$ cat src/rtl/alu_muldiv.sv
// Iterative multiply/divide unit owning the HI/LO registers: one product or
// quotient bit per cycle, sign fix-up in a final cycle, start/busy/done handshake.
module alu_muldiv #(
  parameter int WIDTH = 32
) (
  input  logic             clk,
  input  logic             rst_n,
  input  logic             MDStart,
  input  logic [2:0]       MDOp,
  input  logic [WIDTH-1:0] MDOpX,
  input  logic [WIDTH-1:0] MDOpY,
  output logic             MDBusy,
  output logic             MDDone,
  output logic [WIDTH-1:0] HI,
  output logic [WIDTH-1:0] LO
);

  localparam int CW = $clog2(WIDTH + 1);

  localparam logic [1:0] S_IDLE = 2'd0;
  localparam logic [1:0] S_RUN  = 2'd1;
  localparam logic [1:0] S_FIX  = 2'd2;

  localparam logic [2:0] OP_MULT = 3'd0;
  localparam logic [2:0] OP_DIV  = 3'd2;
  localparam logic [2:0] OP_MTHI = 3'd4;
  localparam logic [2:0] OP_MTLO = 3'd5;

  logic [1:0]         state_q, state_d;
  logic [CW-1:0]      cnt_q, cnt_d;
  logic [WIDTH-1:0]   mag_q, mag_d;        // multiplicand or divisor magnitude
  logic [2*WIDTH-1:0] acc_q, acc_d;        // {partial hi, multiplier} or {remainder, dividend/quotient}
  logic               is_div_q, is_div_d;
  logic               neg_res_q, neg_res_d;
  logic               neg_rem_q, neg_rem_d;
  logic               div0_q, div0_d;
  logic [WIDTH-1:0]   hi_q, hi_d;
  logic [WIDTH-1:0]   lo_q, lo_d;
  logic               done_q, done_d;

  logic               signed_op, x_neg, y_neg;
  logic [WIDTH-1:0]   x_mag, y_mag;
  logic [WIDTH:0]     mul_sum;
  logic [2*WIDTH-1:0] mul_next;
  logic [WIDTH:0]     rem_sh, rem_diff;
  logic               take;
  logic [2*WIDTH-1:0] div_next;
  logic [2*WIDTH-1:0] prod_fix;
  logic [WIDTH-1:0]   quo_fix, rem_fix;

  assign signed_op = (MDOp == OP_MULT) || (MDOp == OP_DIV);
  assign x_neg     = signed_op & MDOpX[WIDTH-1];
  assign y_neg     = signed_op & MDOpY[WIDTH-1];
  assign x_mag     = x_neg ? -MDOpX : MDOpX;
  assign y_mag     = y_neg ? -MDOpY : MDOpY;

  // Shift-add: add the multiplicand into the upper half when the current
  // multiplier bit is set, then shift the whole accumulator right by one.
  assign mul_sum  = {1'b0, acc_q[2*WIDTH-1:WIDTH]} + (acc_q[0] ? {1'b0, mag_q} : '0);
  assign mul_next = {mul_sum, acc_q[WIDTH-1:1]};

  // Restoring division: the quotient bit replaces the dividend bit shifted out.
  assign rem_sh   = {acc_q[2*WIDTH-1:WIDTH], acc_q[WIDTH-1]};
  assign rem_diff = rem_sh - {1'b0, mag_q};
  assign take     = ~rem_diff[WIDTH];
  assign div_next = {(take ? rem_diff[WIDTH-1:0] : rem_sh[WIDTH-1:0]), acc_q[WIDTH-2:0], take};

  // With a zero divisor the remainder ends as |X|; restoring the dividend's
  // sign therefore returns the raw X without a separate copy.
  assign prod_fix = neg_res_q ? -acc_q : acc_q;
  assign quo_fix  = div0_q ? '1 : (neg_res_q ? -acc_q[WIDTH-1:0] : acc_q[WIDTH-1:0]);
  assign rem_fix  = neg_rem_q ? -acc_q[2*WIDTH-1:WIDTH] : acc_q[2*WIDTH-1:WIDTH];

  always_comb begin
    // NOTE: every output of this block gets a default first, so no path can infer a latch.
    state_d   = state_q;
    cnt_d     = cnt_q;
    mag_d     = mag_q;
    acc_d     = acc_q;
    is_div_d  = is_div_q;
    neg_res_d = neg_res_q;
    neg_rem_d = neg_rem_q;
    div0_d    = div0_q;
    hi_d      = hi_q;
    lo_d      = lo_q;
    done_d    = 1'b0;

    case (state_q)
      S_IDLE: begin
        if (MDStart) begin
          if (!MDOp[2]) begin
            state_d   = S_RUN;
            cnt_d     = '0;
            is_div_d  = MDOp[1];
            neg_res_d = x_neg ^ y_neg;
            neg_rem_d = x_neg;
            div0_d    = MDOp[1] && (MDOpY == '0);
            mag_d     = MDOp[1] ? y_mag : x_mag;
            acc_d     = {{WIDTH{1'b0}}, (MDOp[1] ? x_mag : y_mag)};
          end else if (MDOp == OP_MTHI) begin
            hi_d = MDOpX;
          end else if (MDOp == OP_MTLO) begin
            lo_d = MDOpX;
          end
        end
      end
      S_RUN: begin
        acc_d = is_div_q ? div_next : mul_next;
        cnt_d = cnt_q + CW'(1);
        if (cnt_q == CW'(WIDTH - 1)) begin
          state_d = S_FIX;
        end
      end
      S_FIX: begin
        state_d = S_IDLE;
        done_d  = 1'b1;
        if (is_div_q) begin
          hi_d = rem_fix;
          lo_d = quo_fix;
        end else begin
          hi_d = prod_fix[2*WIDTH-1:WIDTH];
          lo_d = prod_fix[WIDTH-1:0];
        end
      end
      default: state_d = S_IDLE;
    endcase
  end

  // NOTE: state uses non-blocking assignments so every register samples pre-edge values.
  // NOTE: all registers, datapath included, are reset so an aborted operation leaves nothing behind.
  always_ff @(posedge clk or negedge rst_n) begin
    if (!rst_n) begin
      state_q   <= S_IDLE;
      cnt_q     <= '0;
      mag_q     <= '0;
      acc_q     <= '0;
      is_div_q  <= 1'b0;
      neg_res_q <= 1'b0;
      neg_rem_q <= 1'b0;
      div0_q    <= 1'b0;
      hi_q      <= '0;
      lo_q      <= '0;
      done_q    <= 1'b0;
    end else begin
      state_q   <= state_d;
      cnt_q     <= cnt_d;
      mag_q     <= mag_d;
      acc_q     <= acc_d;
      is_div_q  <= is_div_d;
      neg_res_q <= neg_res_d;
      neg_rem_q <= neg_rem_d;
      div0_q    <= div0_d;
      hi_q      <= hi_d;
      lo_q      <= lo_d;
      done_q    <= done_d;
    end
  end

  assign MDBusy = (state_q != S_IDLE);
  assign MDDone = done_q;
  assign HI     = hi_q;
  assign LO     = lo_q;

endmodule

$ cat config.mk
export PLATFORM = asap7
export DESIGN_NAME = alu_muldiv
export DESIGN_NICKNAME = d
export VERILOG_FILES = /design/src/rtl/alu_muldiv.sv
export SDC_FILE = /design/constraint.sdc
export NUM_CORES = 1
export LEC_CHECK = 0
export CAP_MARGIN = 0
export CORE_MARGIN = 1
export CORE_UTILIZATION = 38
export CORNER = TC
export CTS_BUF_LIST = BUFx16f_ASAP7_75t_R
export DETAILED_ROUTE_END_ITERATION = 16
export DONT_BUFFER_PORTS = 1
export PLACE_DENSITY_LB_ADDON = 0.1
export SLEW_MARGIN = 20
export SYNTH_ARGS = -nofsm -noshare
export SYNTH_HDL_FRONTEND = slang
export SYNTH_SLANG_ARGS = --single-unit
$ cat constraint.sdc
# times in ps, capacitances in fF
create_clock -name clk -period 1007 [get_ports clk]
set_input_delay 50.35 -clock clk [delete_from_list [all_inputs] [get_ports clk]]
set_output_delay 50.35 -clock clk [all_outputs]
set_load 10 [all_outputs]
==> results of run 1 <==
-- worst max-delay path by stage --
stage / startpoint / endpoint / slack (ps) / cells past startpoint
final: acc_q[44]$_DFFE_PN0P_ / acc_q[32]$_DFFE_PN0P_ / 406 / 10
after global routing: acc_q[44]$_DFFE_PN0P_ / acc_q[32]$_DFFE_PN0P_ / 394 / 10
after CTS: acc_q[0]$_DFFE_PN0P_ / acc_q[56]$_DFFE_PN0P_ / 412 / 11
after detailed placement: acc_q[0]$_DFFE_PN0P_ / acc_q[60]$_DFFE_PN0P_ / 413 / 11
after global placement: acc_q[0]$_DFFE_PN0P_ / acc_q[60]$_DFFE_PN0P_ / 419 / 11
after floorplan: acc_q[0]$_DFFE_PN0P_ / acc_q[59]$_DFFE_PN0P_ / 394 / 18
-- sequential cells by signal, indices dropped and copies added, names as in the netlist, 2 cells and up --
signal   flops
HI          32
LO          32
acc_q       64
cnt_q        6
mag_q       32
state_q      2
-- power by group --
part           internal (W)  switching (W)
registers          0.000359       0.000208
logic               0.00105        0.00102
clock network      0.000129       0.000113
total               0.00154        0.00134
-- metrics by stage --
stage / total power [W] / worst slack, ps / hold WS (ps)
after global routing: 0.00297 / 394 / 2.47
after floorplan: 0.00238 / 394 / 29.2
after detailed placement: 0.00262 / 413 / 33.3
after global placement: 0.00260 / 419 / 42.0
after CTS: 0.00286 / 412 / 0.0895
final: 0.00288 / 406 / 6.43
-- cells in the mapped netlist, types with 5 or more instances --
master,number,area share (%)
OA222x2,16,1.0
AO222x2,10,0.63
OR3x1,117,3.7
NOR3x1,7,0.40
OA31x2,10,0.78
AO32x1,37,1.5
OA21x2,142,5.2
INVx1,193,3.0
NAND3x1,5,0.29
AO211x2,5,0.42
OR4x1,31,1.1
NOR2x1,74,2.3
AND4x1,43,1.6
OAI21x1,44,1.8
DFFASRHQNx1,173,23
XNOR2x2,220,13
OA211x2,104,4.3
AOI21x1,42,1.8
AND5x1,13,0.54
AND2x2,146,4.6
OR5x1,9,0.38
OA22x2,10,0.52
MAJx2,35,1.6
AO21x1,256,8.0
AO22x1,15,0.70
XOR2x2,25,1.4
NAND2x1,136,4.3
OR2x2,55,1.7
AO221x1,30,1.6
AOI22x1,6,0.31
AND3x1,77,2.4
BUFx2,182,4.7
-- placed cells by master (no fill, tap or decap), types with 44 or more instances in the layout --
cell type / Yosys / routed
OR3x1: 117 / 117
AO21x1: 256 / 256
OR2x2: 55 / 55
XNOR2x2: 220 / 220
OAI21x1: 44 / 44
TIEHIx1: 1 / 173
INVx1: 193 / 191
OA21x2: 142 / 142
AND3x1: 77 / 77
NAND2x1: 136 / 136
AND2x2: 146 / 146
DFFASRHQNx1: 173 / 173
NOR2x1: 74 / 74
OA211x2: 104 / 104
-- logic make-up (layout without fill, tap and decap cells) --
| kind of cell | count (synthesis) | in the layout |
|---|---|---|
| adder cells (fa/ha/maj) | 37 | 37 |
| other | 1 | 173 |
| flip-flops | 173 | 173 |
| buffers and inverters | 380 | 266 |
| AO/OA/AOI/OAI | 739 | 739 |
| XOR/XNOR | 248 | 248 |
| AND/OR/NAND/NOR | 713 | 713 |
-- routing by layer --
layer | share of wire, % | wire, µm | vias to the layer above
M7 | 0 | 0 | -
M6 | 0 | 0 | 0
M5 | 2.2 | 199 | 0
M4 | 9.7 | 881 | 141
M3 | 48 | 4390 | 1472
M2 | 40 | 3640 | 13315
M1 | - | - | 7983
-- layout make-up --
class	instances	area [µm²]	share of cell area (%)
multi-input combinational	1737	192	65.1
sequential	173	65.6	22.3
inverter	194	8.53	2.89
tie	173	7.57	2.57
tap	251	7.32	2.48
clock buffer	17	5.45	1.85
timing repair buffer	40	4.78	1.62
clock inverter	15	3.48	1.18
==> flow_summary.ini, run 1 <==
[synth]
yosysSeqAreaShare_pct = 23.4
synth_cells = 2291
ys_ff_latch = 173
synth_compound_area_share_pct = 29.4
synth-async-reset-ratio_pct = 100
synth_fa_ha_area_share_pct = 1.79
yosysUniqueCellTypes = 42
synth_xor_area_share_pct = 14.2
synth_warnings = 1
netlist_area_um2 = 280
avgSynthCellArea_um2 = 0.122
synthFlopType = DFFASRHQNx1
yosys.area_share.simple_pct = 23.2
synth_comb_area_leader = compound AO/OA/AOI/OAI gates

[power]
powerDensity_mw_per_mm2 = 9760
p_leak_nw = 219
peakVddDrop_v = 0.00360

[global_routing]
grt_use_m2_pct = 30.4
grt.busiest_layer = M2
track_usage_pct = 12.5
grt_pass1_vias = 19255
use_m3_pct = 24.8
grt_start_max_net_pins = 121
gr-total-overflow = 0
m4_usage_pct = 3.43
grt_pass1_wl_mm = 12.9

[sta]
tightestPinTransition_ps = 224
rsz0062_at_grt = false
period_needed_ps = 601
fmax_mhz = 1660
timing.final.crit_share_pct = 59.7
setup_viol = 0
slew_violations = 0
hold_viol = 0
maxSlewHeadroom_pct = 30.1
skew_ps = 10.4
fin_tns_setup_ps = 0

[setup_path]
crit_path_end_kind = register
ff2ff_path_depth = 10
cp-start-kind = register
path_buf_inv = 1
reg2reg_to = acc_q[32]$_DFFE_PN0P_
r2r_start = acc_q[44]$_DFFE_PN0P_
cpPeakStageDelay_ps = 108
crit_required_ps = 1063
arrival_ps = 657
worstPathCellList = INVx1, AOI22x1, OA31x2, AO221x1, NAND3x1, AND4x1, OR3x1, AND2x2, XNOR2x2, AO222x2
crit_family = simple AND/OR/NAND/NOR gates
path_class = reg -> reg
r2r_slack_ps = 406
slowest_stage = DFFASRHQNx1
crit_fanout = 22

[clock_tree]
ctsHoldBuffers = 15
clock-sinks = 173
clk_root_buffer_cell = BUFx16f
postCtsSetupBuffers = 0
h-tree-depth = 4
max-clock-path-buffers = 2
clk_pin_slew_ps = 16
cts_buffers = 17
clock_latency_ps = 70
cts_tree = built

[hold_path]
hold_depth = 2
hp-class = in -> reg
holdCritStartpoint = MDOpX[28]
hold-path-endpoint = LO[28]$_DFFE_PN0P_

[placed_design]
dp.cells = 2548
gp_congestion = 0.610
dp_hpwl_mm = 6.85
place_area_um2 = 283
port_buffers = 0

[status]
status = complete, no violations

[routing]
routed_wl_mm = 9.11
drt_pass1_iterations = 4
drt_iter0_markers = 629
vias = 22911
wl_per_cell_um = 3.51
ant_nets = 0
vias_per_cell = 8.81
drc = 0

[cells_and_area]
antenna_cells = 0
final_area_um2 = 295
nets = 2408
final_core_util_pct = 40.3
finalNonFillerCells = 2600
n_fill_cell = 3850
areaGrowthSynthToFinish_pct = 5.35
drive_gt1_share_pct = 36.5

[floorplanning]
dieArea_um2 = 849
start_util_pct = 38.3
rows = 100
die_h_um = 29.1
die_w_um = 29.1
core_area_um2 = 730
io_pins = 136

[job]
drv_cap = 0
(Power assumes the default switching activity.)
==> run 2, diff against run 1 <==
Clock period 1007 ps to 600 ps, I/O delays scaled along.
==> run 2 against run 1 <==
Utilization rose by 1.0 points. Die area unchanged. Register-to-register slack got worse by 370 ps. Combinational power up 77%. Maximum frequency up 6.7%. Sequential power is 49% higher. Via count is 3.6% higher. Flip-flop and latch count is the same. Sequential share of layout area is 0.54 points lower. Total power rose by 71%. Final cell count rose by 3.7%. Critical path type unchanged. Largest cell class unchanged. Largest power group unchanged. Highest routed layer unchanged.
==> flow_summary.ini, run 2 (same netlist as run 1, synthesis figures left out) <==
[status]
status = complete, no violations

[floorplanning]
io_pins = 136
die_w_um = 29.1
rows = 100
dieArea_um2 = 849
die_h_um = 29.1
start_util_pct = 38.3
core_area_um2 = 730

[cells_and_area]
final_cell_mix = AO21x1, XNOR2x2, INVx1, DFFASRHQNx1, TIEHIx1
areaGrowthSynthToFinish_pct = 7.95
n_fill_cell = 3878
antenna_cells = 0
nets = 2505
multi_input_area_um2 = 192
final_common_cell = AO21x1
finalNonFillerCells = 2697
seq_area_um2 = 65.6
drive_gt1_share_pct = 39.0
largest_reg_flops = 64
top_register = acc_q

[routing]
vias = 23726
drt_pass1_iterations = 5
drt_iter0_markers = 678
route.m4.wl_um = 956
wl_per_cell_um = 3.48
ant_nets = 0
vias_per_cell = 8.80
drc = 0
wl_m3_mm = 4.46
routedLengthm2_mm = 3.70
routed_wl_mm = 9.38

[clock_tree]
clk_pin_slew_ps = 17
postCtsSetupBuffers = 0
clock-sinks = 173
max-clock-path-buffers = 2
h-tree-depth = 4
cts_tree = built
clock_latency_ps = 69
cts_buffers = 17
clk_root_buffer_cell = BUFx16f

[setup_path]
r2r_start = acc_q[0]$_DFFE_PN0P_
crit_fanout = 70
crit_path_end_kind = register
r2r_slack_ps = 37
worstSetupStartpoint = acc_q[0]$_DFFE_PN0P_
crit_required_ps = 644
path_class = reg -> reg
ff2ff_path_depth = 11
crit_end = acc_q[60]$_DFFE_PN0P_
arrival_ps = 607
reg2reg_to = acc_q[60]$_DFFE_PN0P_
cp-start-kind = register

[power]
finalPower_w = 0.00492
powerDensity_mw_per_mm2 = 16300
p_leak_nw = 227
peakVddDrop_v = 0.00483

[sta]
tightestPinTransition_ps = 254
fmax_mhz = 1770
fin_tns_setup_ps = 0
period_needed_ps = 563
slew_violations = 0
skew_ps = 11.6
holdWs_ps = 2.90
rsz0062_at_grt = false
setup_ws_ps = 36.6
timing.final.crit_share_pct = 93.9
maxSlewHeadroom_pct = 20.5
setup_viol = 0
hold_viol = 0

[placed_design]
dp_hpwl_mm = 6.92
pre_cts_slack_ps = 77.1
port_buffers = 0
gp_congestion = 0.604
dp.cells = 2598

[hold_path]
hp-class = in -> async

[job]
drv_cap = 0

[global_routing]
gr-total-overflow = 0
grt_start_max_net_pins = 118
track_usage_pct = 12.8
grt_pass1_wl_mm = 13.1
grt_pass1_vias = 19722
-- run 2: cell count changes in the layout (fill, tap and decap cells not counted), moves of 2 or more --
cell and delta:
CKINVDCx6p67 -2, BUFx16f -2, BUFx2 +51, CKINVDCx8 +2, BUFx3 +47
-- run 2: cell type report --
class                           count  area share (%)
Clock buffer                       17            1.81
Clock inverter                     15            1.12
Inverter                          194            2.82
Multi-Input combinational cell   1737            63.6
Sequential cell                   173            21.7
Tap cell                          251            2.42
Tie cell                          173            2.51
Timing Repair Buffer              137            4.03
-- run 2: metal layers --
metal / track usage, % / share of wire (%)
M7: 0 / 0
M2: 31.2 / 39
M3: 25.1 / 48
M4: 3.57 / 10
M6: 0 / 0
M5: 2.61 / 2.8
-- run 2: where the power goes --
group          internal, W  total (W)  switching, W  leakage [nW]
logic              0.00182    0.00367       0.00185           185
clock network     0.000217   0.000414      0.000197          11.7
registers         0.000601   0.000842      0.000241          31.0
total              0.00264    0.00492       0.00229           227
-- run 2: repair_timing --
item / in CTS / in global routing
setup endpoints to repair: 0 / 0
endpoints found under the hold margin: 181 / 1
hold buffers: 65 / 1
-- run 2: how the worst min path moves through the flow --
stage               from                     to  slack (ps)  cells after the start
3_3_place_gp       rst_n  mag_q[23]$_DFFE_PN0P_          28                      0
6_report           rst_n  acc_q[35]$_DFFE_PN0P_           3                      3
4_1_cts        MDOpX[20]     HI[20]$_DFFE_PN0P_         0.2                      3
3_5_place_dp       rst_n  mag_q[23]$_DFFE_PN0P_          15                      0
2_1_floorplan      rst_n      HI[0]$_DFFE_PN0P_           9                      0
5_1_grt            rst_n  acc_q[35]$_DFFE_PN0P_           3                      3
-- run 2: worst max-delay path, stage by stage (launching register included) --
cell,delay [ps]
DFFASRHQNx1,89
BUFx10,48
OA21x2,58
OR4x1,50
OA22x2,34
OR2x2,25
MAJx2,27
OA22x2,30
OA21x2,27
OA21x2,17
XNOR2x2,28
AO221x1,24
-- run 2: per-stage QoR --
step | area (µm²) | util, %
global placement | 287 | 39.3
CTS | 301 | 41.3
floorplan | 287 | -
finish | 302 | 41.3
global route | 302 | 41.3
detailed placement | 288 | 39.4
==> run 3, diff against run 2 <==
Settings changed: GPL_TIMING_DRIVEN set to 0.
==> run 3 against run 2 <==
Total power is 2.4% higher. Largest power group unchanged. Highest routed layer is now M7. Largest cell class unchanged. Register-to-register slack worse by 23 ps. Global-route usage is 1.6 points higher. Routed wire length is 12% higher. Critical path type unchanged.
==> flow_summary.ini, run 3 (same netlist as run 1, synthesis figures left out) <==
[status]
status = complete, no violations

[cells_and_area]
areaGrowthSynthToFinish_pct = 10.3
seq_area_um2 = 65.6
multi_input_area_um2 = 192
top_register = acc_q
final_cell_mix = AO21x1, BUFx2, XNOR2x2, INVx1
antenna_cells = 0
largest_reg_flops = 64
drive_gt1_share_pct = 41.3
final_common_cell = AO21x1
n_fill_cell = 3923
nets = 2605

[floorplanning]
dieArea_um2 = 849
rows = 100
io_pins = 136
die_h_um = 29.1
core_area_um2 = 730
die_w_um = 29.1
start_util_pct = 38.3

[sta]
setup_viol = 0
slew_violations = 0
period_needed_ps = 586
maxSlewHeadroom_pct = 54.7
timing.final.crit_share_pct = 97.7
skew_ps = 10.1
fmax_mhz = 1710
holdWs_ps = 4.61
rsz0062_at_grt = false
fin_tns_setup_ps = 0
tightestPinTransition_ps = 145
hold_viol = 0

[setup_path]
path_buf_inv = 4
crit_fanout = 34
cp.depth = 15
slowest_stage = DFFASRHQNx1
crit_path_end_kind = register
arrival_ps = 641
worstPathCellList = BUFx4, BUFx6f, BUFx3, OR2x2, FAx1, INVx1, AO21x1, OA21x2, OA22x2, OA22x2, OAI21x1, AO31x2, AO21x1, XOR2x2, AO222x2
cp-start-kind = register
ff2ff_path_depth = 15
reg2reg_to = acc_q[61]$_DFFE_PN0P_
r2r_start = acc_q[0]$_DFFE_PN0P_
crit_family = compound AO/OA/AOI/OAI gates
path_class = reg -> reg
r2r_slack_ps = 14
crit_required_ps = 655
cpPeakStageDelay_ps = 55

[clock_tree]
clk_pin_slew_ps = 18
cts_tree = built
h-tree-depth = 4
clock_latency_ps = 69
cts_buffers = 17
clock-sinks = 173
max-clock-path-buffers = 2
clk_root_buffer_cell = BUFx16f

[routing]
vias_per_cell = 8.92
wl_per_cell_um = 3.77
vias = 24940
drt_pass1_iterations = 4
drt_iter0_markers = 672
routed_wl_mm = 10.6
ant_nets = 0
drc = 0

[power]
powerDensity_mw_per_mm2 = 16300
peakVddDrop_v = 0.00610
p_leak_nw = 234

[hold_path]
hold_depth = 3
holdCritStartpoint = MDOpX[23]
hold-path-endpoint = LO[23]$_DFFE_PN0P_
hp-class = in -> reg

[global_routing]
grt_start_max_net_pins = 174
grt_pass1_vias = 20567
track_usage_pct = 14.4
gr-total-overflow = 0
grt_pass1_wl_mm = 14.4

[job]
drv_cap = 0

[placed_design]
gp_congestion = 0.652
dp_hpwl_mm = 8.39
port_buffers = 0
## run 3: cell types whose count changed in the layout (fill, tap and decap cells not counted), sizes merged
cell	previous run	this run
BUF	154	254
CKINVDC	7	9
INV	202	200
## run 3: timing repair
action                     in CTS  in global routing
hold buffers                   49                  2
pin swaps                       0                  1
hold endpoints to repair      221                 26
setup endpoints to repair      14                  7
setup buffers                   0                  1
## run 3: how the worst max path moves through the flow
| stage | from | to | slack [ps] |
|---|---|---|---|
| 2_1_floorplan | acc_q[0]$_DFFE_PN0P_ | acc_q[59]$_DFFE_PN0P_ | 5 |
| 3_3_place_gp | acc_q[0]$_DFFE_PN0P_ | acc_q[61]$_DFFE_PN0P_ | -111 |
| 3_5_place_dp | acc_q[0]$_DFFE_PN0P_ | acc_q[61]$_DFFE_PN0P_ | -111 |
| 4_1_cts | acc_q[0]$_DFFE_PN0P_ | acc_q[61]$_DFFE_PN0P_ | 3 |
| 5_1_grt | acc_q[0]$_DFFE_PN0P_ | acc_q[61]$_DFFE_PN0P_ | 6 |
| 6_report | acc_q[0]$_DFFE_PN0P_ | acc_q[61]$_DFFE_PN0P_ | 14 |
## run 3: tightest hold or removal path, stage by stage
cell     delay (ps)
INVx1            12
AO221x1          34
OAI21x1           9
## run 3: through the flow
stage | cell area [µm²] | instances | utilization (%) | total power (W) | worst slack [ps]
after detailed placement | 295 | 2714 | 40.3 | 0.00457 | -111
final | 308 | 2797 | 42.2 | 0.00504 | 14.0
after global routing | 308 | 2797 | 42.2 | 0.00517 | 6.38
after global placement | 295 | 2714 | 40.3 | 0.00455 | -111
after floorplan | 287 | 2463 | - | 0.00400 | 5.39
after CTS | 307 | 2792 | 42.1 | 0.00499 | 2.63
## run 3: report_power, final
part | switching, W | internal (W)
logic | 0.00206 | 0.00183
registers | 0.000138 | 0.000601
clock network | 0.000197 | 0.000218
total | 0.00239 | 0.00265
## run 3: layout make-up
type / count / share of cell area, %
well taps: 251 / 2.37
tie cells: 173 / 2.45
plain buffers: 183 / 4.38
flip-flops and latches: 173 / 21.3
clock inverters: 15 / 1.22
inverters: 194 / 2.76
repair buffers: 54 / 1.55
clock buffers: 17 / 1.77
multi-input cells: 1737 / 62.2
## run 3: per-layer routing
layer	up-vias	routed length [µm]	track usage (%)	share of wire, %
M5	5	264	2.82	2.5
M1	8378	-	-	-
M7	-	4	0.0458	0.038
M3	2134	4870	27.9	46
M6	4	4	0.0433	0.038
M2	14178	4020	34.4	38
M4	241	1380	5.40	13
